## src/rtl/rssb_exec_if.sv

```systemverilog
// Operand/result bundle between the memory/FIFO stage and the RSSB execute stage.
// The memory stage drives ena/data, and the execute stage returns result/flag one cycle later.
interface rssb_exec_if #(
   parameter int BW = 1
);
   // ena is a valid with no ready: execute accepts every offer (no backpressure), and data is don't-care while ena=0.
   logic          ena;
   logic [BW-1:0] data [1:0];
   logic [BW-1:0] result;
   logic          flag;

   modport master (
      output ena,
      output data,
      input  result,
      input  flag
   );

   modport slave (
      input  ena,
      input  data,
      output result,
      output flag
   );
endinterface

```

## src/rtl/rssb_exec.sv

```systemverilog
// RSSB execute stage: computes mem[a] - acc, owns the accumulator,
// and squashes the instruction that follows a borrow.
module rssb_exec #(
   parameter int BW = 1
) (
   input  logic           clk,
   input  logic           rst,
   rssb_exec_if.slave     bus,
   output logic [1:0]     dbg_state,
   output logic [BW-1:0]  dbg_acc
);

   typedef enum logic [1:0] {
      IDLE = 2'd0,
      RUN  = 2'd1,
      SKIP = 2'd2
   } state_t;

   state_t        state;
   logic [BW-1:0] acc;
   logic [BW-1:0] result_q;
   logic          flag_q;

   logic [BW-1:0] a_sel;
   logic [BW:0]   diff;
   logic          borrow;

   // The first instruction after reset takes its accumulator seed from data[1].
   always_comb begin
      a_sel  = (state == IDLE) ? bus.data[1] : acc;
      diff   = {1'b0, bus.data[0]} - {1'b0, a_sel};
      borrow = diff[BW];
   end

   always_ff @(posedge clk or negedge rst) begin
      if (!rst) begin
         state    <= IDLE;
         acc      <= '0;
         result_q <= '0;
         flag_q   <= 1'b0;
      end else begin
         flag_q <= 1'b0;
         case (state)
            IDLE, RUN: begin
               if (bus.ena) begin
                  acc      <= diff[BW-1:0];
                  result_q <= diff[BW-1:0];
                  flag_q   <= borrow;
                  state    <= borrow ? SKIP : RUN;
               end
            end
            SKIP: begin
               // Squashed slot: nothing visible, the pending skip survives idle cycles.
               if (bus.ena) begin
                  state <= RUN;
               end
            end
            default: state <= IDLE;
         endcase
      end
   end

   assign bus.result = result_q;
   assign bus.flag   = flag_q;
   assign dbg_state  = state;
   assign dbg_acc    = acc;

endmodule

```

## src/flat_wrapper.sv

```systemverilog
// flat-port wrapper written by rule: the top's interface ports become plain ports
module rssb_exec_flat 
#(
   parameter int BW = 1
)
  (clk, rst, dbg_state, dbg_acc, bus_ena, bus_data, bus_result, bus_flag);
  rssb_exec_if #(.BW(BW)) bus_i ();
  input  logic clk;
  input  logic rst;
  output logic [1:0] dbg_state;
  output logic [BW-1:0] dbg_acc;
  input wire logic [$bits(bus_i.ena)-1:0] bus_ena;
  input wire logic [$bits(bus_i.data)-1:0] bus_data;
  output wire logic [$bits(bus_i.result)-1:0] bus_result;
  output wire logic [$bits(bus_i.flag)-1:0] bus_flag;
  assign bus_i.ena = bus_ena;
  assign bus_i.data = {>>{bus_data}};
  assign bus_result = bus_i.result;
  assign bus_flag = bus_i.flag;
  rssb_exec #(.BW(BW)) u_core (.clk(clk), .rst(rst), .bus(bus_i), .dbg_state(dbg_state), .dbg_acc(dbg_acc));
endmodule
```

## config.mk

```make
export PLATFORM = asap7
export DESIGN_NAME = rssb_exec_flat
export DESIGN_NICKNAME = d
export VERILOG_FILES = /design/src/rtl/rssb_exec_if.sv /design/src/rtl/rssb_exec.sv /design/src/flat_wrapper.sv
export SDC_FILE = /design/constraint.sdc
export NUM_CORES = 1
export LEC_CHECK = 0
export BUFFER_PORTS_ARGS = -buffer_cell BUFx2_ASAP7_75t_R
export CORE_AREA = 1 1 5.1 5.3
export CORNER = BC
export DETAILED_ROUTE_END_ITERATION = 6
export DIE_AREA = 0 0 6.1 6.3
export REMOVE_ABC_BUFFERS = 1
export SYNTH_ARGS = -nofsm -noshare
export SYNTH_HDL_FRONTEND = slang
export SYNTH_SLANG_ARGS = --single-unit
```

## constraint.sdc

```tcl
# times in ps, capacitances in fF
create_clock -name clk -period 180 [get_ports clk]
set_input_delay 9 -clock clk [delete_from_list [all_inputs] [get_ports clk]]
set_output_delay 9 -clock clk [all_outputs]
set_load 0.5 [all_outputs]
```

==> results of run 1 <==
## timing repair
action,in CTS,in global routing
hold buffers,2,0
gates resized for setup,0,0
hold endpoints to repair,4,0
## sequential cells by signal (all words and copies together), names as in the netlist
signal,flops
u_core.dbg_state,2
u_core.bus.flag,1
u_core.dbg_acc,1
## tightest hold or removal path, delay by kind of cell
family	cells	cell delay [ps]
buf+inv	3	37
## cell type report
| type | instances | area (µm²) |
|---|---|---|
| well taps | 30 | 0.875 |
| tie cells | 4 | 0.175 |
| repair buffers | 11 | 0.802 |
| inverters | 8 | 0.350 |
| multi-input cells | 14 | 1.56 |
| flip-flops and latches | 4 | 1.52 |
| fillers | 91 | 10.9 |
| clock buffers | 3 | 0.219 |
## kinds of logic (layout without fill, tap and decap cells)
group | after synthesis | after routing | synth area share [%]
AND/OR/NAND/NOR | 7 | 7 | 17.7
flip-flops | 4 | 4 | 42.8
other | 1 | 4 | 1.23
buffers and inverters | 9 | 22 | 11.9
AO/OA/AOI/OAI | 7 | 7 | 26.3
## synth_stat cells (all sizes together)
cell type,number,area [µm²]
DFFASRHQN,4,1.52
AO32,1,0.117
AND2,3,0.262
AOI221,1,0.204
NOR2,1,0.0875
INV,8,0.350
OA211,3,0.350
AND4,1,0.102
TIEHI,1,0.0437
AO21,1,0.0875
BUF,1,0.0729
OR2,1,0.0875
AND3,1,0.0875
AOI211,1,0.175
## per-layer routing
| layer | share of wire (%) | wire (µm) | vias up | track usage (%) |
|---|---|---|---|---|
| M4 | 15 | 11 | 5 | 1.61 |
| M7 | 0 | 0 | - | 0 |
| M1 | - | - | 120 | - |
| M3 | 38 | 27 | 17 | 3.74 |
| M5 | 5.6 | 4 | 0 | 2.94 |
| M2 | 37 | 26 | 157 | 5.88 |
| M6 | 0 | 0 | 0 | 0 |
## stage by stage
step                      utilization (%)  hold WS (ps)  total power, mW  setup slack, ps  cell area (µm²)
final                                33.5         0.501            0.177             49.5             5.50
after global routing                 33.5         0.450            0.186             45.9             5.50
after CTS                            33.5         0.610            0.178             50.1             5.50
after detailed placement             31.3          6.77            0.141             50.7             5.13
after global placement               31.3          6.69            0.141             51.5             5.13
after floorplan                         -         -7.90            0.114             57.8             3.60
## worst max-delay path by stage
| stage | from | endpoint | slack [ps] |
|---|---|---|---|
| finish | u_core.dbg_state[0]$_DFFE_PN0P_ | u_core.dbg_state[0]$_DFFE_PN0P_ | 50 |
| global route | u_core.dbg_state[0]$_DFFE_PN0P_ | u_core.dbg_state[0]$_DFFE_PN0P_ | 46 |
| CTS | u_core.dbg_state[0]$_DFFE_PN0P_ | u_core.dbg_state[0]$_DFFE_PN0P_ | 50 |
| detailed placement | u_core.dbg_state[0]$_DFFE_PN0P_ | u_core.dbg_state[0]$_DFFE_PN0P_ | 51 |
| global placement | u_core.dbg_state[0]$_DFFE_PN0P_ | u_core.dbg_state[0]$_DFFE_PN0P_ | 51 |
| floorplan | u_core.dbg_state[0]$_DFFE_PN0P_ | u_core.dbg_state[0]$_DFFE_PN0P_ | 58 |
## power by group through the flow
stage,combinational [mW],clock [mW],sequential (mW)
floorplan,0.0493,0,0.0642
global placement,0.0733,0,0.0672
detailed placement,0.0742,0,0.0670
CTS,0.0755,0.0360,0.0666
global route,0.0797,0.0381,0.0684
finish,0.0746,0.0354,0.0667
==> summary.md, run 1 <==
| Metric | Value |
|---|---|
| Cell family with most CP delay | `flip-flops` |
| Worst Path Arrival | `142 ps` |
| Drt pass-1 iters | `1` |
| FMAX | `7660 MHz` |
| R2r startpoint | `u_core.dbg_state[0]$_DFFE_PN0P_` |
| Root Buffer | `BUFx2` |
| Worst-path clk slew | `7 ps` |
| Clk pwr share | `20.0%` |
| Setup TNS Final | `0 ps` |
| Worst-path fanout max | `7` |
| I/O pin count | `10` |
| Comb power frac | `42.2%` |
| Psw | `0.0636 mW` |
| Clock sink count | `4` |
| Sequential fraction of the synthesis area | `42.8%` |
| Final Wtd Congestion | `0.474` |
| Internal Dissipation | `0.113 mW` |
| Sequential power share | `37.8%` |
| Worst EP required | `191 ps` |
| Post-route ant nets | `0` |
| CP bufs+invs | `0` |
| Clock skew | `0.864 ps` |
| Endpoints failing setup | `0` |
| Cell area after synthesis | `3.54 µm²` |
| Iter 0 DRT Violations | `0` |
| Outcome | `finished clean` |
| Placed insts | `69` |
| Number of max-cap violations | `0` |
| Switching Fraction | `36.0%` |
| Worst r2r dst | `u_core.dbg_state[0]$_DFFE_PN0P_` |
| Most frequent cells in the layout | `BUFx2, INVx1, DFFASRHQNx1, TIEHIx1` |
| Slew @ Worst Pin | `44.4 ps` |
| Min Clock Period, post-route | `130 ps` |
| Critical path startpoint category | `flop` |
| Die area | `38.4 µm²` |
| TritonCTS clock tree | `built` |
| Residual DRC count | `0` |
| Routed WL per cell | `0.959 µm` |
| RSZ-0062 raised after global routing | `false` |
| Commonest non-fill, non-tap cell in the layout | `BUFx2` |
| Congestion Overflow GR | `0` |
| Slowest library cell on the worst path | `DFFASRHQNx1` |
| Postcts setup bufs | `0` |
| R2R cell count | `3` |
| CP max stage delay | `56 ps` |
| Vias/cell | `4.04` |
| Core Region | `16.4 µm²` |
| Largest vdd supply drop | `4.90 mV` |
| CP Cell Sequence | `AND2x2 -> AO32x1 -> AOI221x1` |
| DP HPWL | `56.5 µm` |
| Yosys warning total | `1` |
| Crit. End Element | `flop` |
| Slew HR | `86.1%` |
| Critical path type | `reg -> reg` |
| Final Max Tran Viols | `0` |
| Cell count after synthesis | `28` |
| PD cells | `32,100 nW/µm²` |
| Reg2Reg Setup Slack | `50 ps` |
| Port Buf Inserts | `9` |
| Die H | `6.30 µm` |
| Rows | `15` |
| Final count of hold timing violations | `0` |
| Clock buffer depth | `2` |
| H-Tree Depth | `1` |
| Total CTS buffers | `3` |
| Non-filler cells, final | `74` |
| NumNets Final | `51` |
| Ant diodes | `0` |
| Final Cycle Share | `72.5%` |
| Die width | `6.10 µm` |
| LEAKAGE | `2.23 nW` |
| Synthesis-to-finish area growth | `55.1%` |
| Number of global-route vias before repair | `305` |
| GRT Util Overall | `2.77%` |
| Hold Path Class | `in -> async` |
| Fraction of layout cells with a size suffix above 1 | `47.7%` |
| Clock Latency Late Sink | `25 ps` |
| Vias | `299` |
| Yosys cell types | `14` |
| Initial core utilization | `21.6%` |
| Syn avg cell area | `0.127 µm²` |
| DRT Wirelength | `71 µm` |
| Worst path depth | `3` |
| Largest net degree at the start of global routing | `8` |
| Synth Register Bits | `4` |
| First-pass GRT wire length | `126 µm` |
Power figures use the tool's default switching activity.
==> run 2, diff against run 1 <==
==> constraint.sdc (replaced) <==
# times in ps, capacitances in fF
create_clock -name clk -period 110 [get_ports clk]
set_input_delay 5.5 -clock clk [delete_from_list [all_inputs] [get_ports clk]]
set_output_delay 5.5 -clock clk [all_outputs]
set_load 0.5 [all_outputs]
==> summary.md, run 2 (same netlist as run 1, synthesis figures left out) <==
| Metric | Value |
|---|---|
| Failing checks | `setup timing` |
| Min Clock Period, post-route | `125 ps (-5.71 ps)` |
| Clock Latency Late Sink | `25 ps (about the same)` |
| RSZ-0062 raised after global routing | `true` |
| Hold Path Class | `in -> reg` |
| Switching Fraction | `32.5% (-3.6 points)` |
| Congestion Overflow GR | `0 (unchanged)` |
| LEAKAGE | `2.89 nW (+29%)` |
| H-Tree Depth | `1 (unchanged)` |
| Final Cycle Share | `113% (+41 points)` |
| Grt M2 use | `4.43% (-1.4 points)` |
| Core Region | `16.4 µm² (unchanged)` |
| Critical path type | `reg -> reg` |
| Iter 0 DRT Violations | `0 (unchanged)` |
| Worst-path fanout max | `5 (-2)` |
| Fraction of layout cells with a size suffix above 1 | `55.8% (+8.0 points)` |
| Final Max Tran Viols | `0 (unchanged)` |
| First-pass GRT wire length | `131 µm (+4.0%)` |
| Worst Path Arrival | `136 ps (-6 ps)` |
| Synthesis-to-finish area growth | `76.1%` |
| DRT Wirelength | `79 µm (+11%)` |
| Crit. End Element | `flop` |
| Die area | `38.4 µm² (unchanged)` |
| TritonCTS clock tree | `built` |
| Internal Dissipation | `0.244 mW (+120%)` |
| Slew HR | `88.9% (+2.8 points)` |
| Post-route ant nets | `0 (unchanged)` |
| Final count of hold timing violations | `0 (unchanged)` |
| Critical path startpoint category | `flop` |
| Clock skew | `0.822 ps (-0.0429 ps)` |
| Vias/cell | `3.91 (-3.1%)` |
| FF/Latch Area | `1.52 µm² (unchanged)` |
| Ant diodes | `0 (unchanged)` |
| Worst EP required | `121 ps (-70 ps)` |
| FMAX | `8010 MHz (+4.6%)` |
| Final Wtd Congestion | `0.482 (+1.7%)` |
| Worst-path clk slew | `7 ps (about the same)` |
| NumNets Final | `59 (+16%)` |
| Outcome | `finished, violations left` |
| Drt pass-1 iters | `1 (unchanged)` |
| Die H | `6.30 µm (unchanged)` |
| Layer with the highest usage | `M3` |
| PD cells | `58,000 nW/µm² (+80%)` |
| Port Buf Inserts | `9 (unchanged)` |
| Largest net degree at the start of global routing | `6 (-2)` |
| Initial core utilization | `21.6% (unchanged)` |
| I/O pin count | `10 (unchanged)` |
| Slew @ Worst Pin | `35.6 ps (-8.85 ps)` |
| Clock sink count | `4 (unchanged)` |
| Psw | `0.117 mW (+85%)` |
| Global routing M3 resource utilization | `5.37% (+1.6 points)` |
| Multi-input logic area | `1.56 µm² (unchanged)` |
| Number of global-route vias before repair | `347 (+14%)` |
| Fin util | `38.0% (+4.5 points)` |
| Clk pwr share | `15.9% (-4.1 points)` |
| Clock buffer depth | `2 (unchanged)` |
| Setup TNS Final | `-81.0 ps (-81.0 ps)` |
| Rows | `15 (unchanged)` |
| GR Util M4 | `2.06% (+0.46 points)` |
| Die width | `6.10 µm (unchanged)` |
| Routed WL per cell | `0.963 µm (+0.41%)` |
| Endpoints failing setup | `7 (+7)` |
| Largest vdd supply drop | `10.7 mV (+120%)` |
| Max reg flops | `2 (unchanged)` |
| Comb power frac | `55.2% (+13 points)` |
| Vias | `321 (+7.4%)` |
| Final worst-path setup slack | `-14.8 ps (-64.3 ps)` |
| Total CTS buffers | `3 (unchanged)` |
| Number of max-cap violations | `0 (unchanged)` |
| Root Buffer | `BUFx2` |
| Fillers | `99 (+8.8%)` |
| DP HPWL | `60.3 µm (+6.7%)` |
| Most frequent cells in the layout | `BUFx2, BUFx3, INVx1` |
| Sequential power share | `28.8% (-9.0 points)` |
| GRT Util Overall | `2.91% (+0.13 points)` |
| Residual DRC count | `0 (unchanged)` |
-- run 2: cell count changes in the layout (fill, tap and decap cells not counted), sizes merged --
cell | before | now
BUF | 14 | 22
-- run 2: critical path, stage by stage (launching register included) --
cell,delay [ps]
DFFASRHQNx1,51
AND2x2,24
AO32x1,23
AOI221x1,11
-- run 2: worst paths after layout --
path / start / endpoint / slack (ps) / cells after the start
min: bus_data[0] / u_core.dbg_state[0]$_DFFE_PN0P_ / 4 / 3
min in group asynchronous: rst / u_core.dbg_state[1]$_DFFE_PN0P_ / 9 / 4
max: u_core.dbg_state[0]$_DFFE_PN0P_ / u_core.dbg_state[0]$_DFFE_PN0P_ / -15 / 3
max reg2reg: u_core.dbg_state[0]$_DFFE_PN0P_ / u_core.dbg_state[0]$_DFFE_PN0P_ / -15 / 3
max in group asynchronous: rst / u_core.bus.flag$_DFF_PN0_ / 90 / 4
min reg2reg: u_core.dbg_state[0]$_DFFE_PN0P_ / u_core.dbg_state[0]$_DFFE_PN0P_ / 61 / 2
-- run 2: per-stage QoR --
step	total power, mW	cells	worst slack (ps)	instance area [µm²]	hold WS (ps)
final	0.362	82	-14.8	6.24	3.59
after global routing	0.377	82	-17.8	6.24	3.79
after CTS	0.352	81	-12.9	6.15	2.54
after detailed placement	0.257	72	-18.1	5.39	3.71
after global placement	0.256	72	-16.0	5.39	3.78
after floorplan	0.186	30	-12.2	3.60	-11.4
-- run 2: power groups by stage --
stage | clock network, mW | logic (mW) | registers, mW
3_5_place_dp | 0 | 0.147 | 0.110
2_1_floorplan | 0 | 0.0807 | 0.105
6_report | 0.0576 | 0.200 | 0.104
3_3_place_gp | 0 | 0.147 | 0.109
5_1_grt | 0.0609 | 0.209 | 0.107
4_1_cts | 0.0580 | 0.188 | 0.106
-- run 2: area by class of cell --
class	count	share of cell area [%]
clock buffer	3	3.50
inverter	8	5.61
multi-input combinational	14	25.0
sequential	4	24.3
tap	30	14.0
tie	4	2.80
timing repair buffer	19	24.8
-- run 2: repair_timing --
item	4_1_cts	5_1_grt
hold buffers	3	0
pin swaps	4	1
endpoints found under the setup margin	8	8
endpoints found under the hold margin	4	0
gates resized for setup	4	0
setup buffers	3	1
gates cloned	0	0
-- run 2: metal layers --
| metal | vias to the layer above | wire length (µm) |
|---|---|---|
| M7 | - | 0 |
| M6 | 0 | 0 |
| M5 | 0 | 4 |
| M4 | 4 | 11 |
| M3 | 14 | 37 |
| M2 | 167 | 25 |
| M1 | 136 | - |
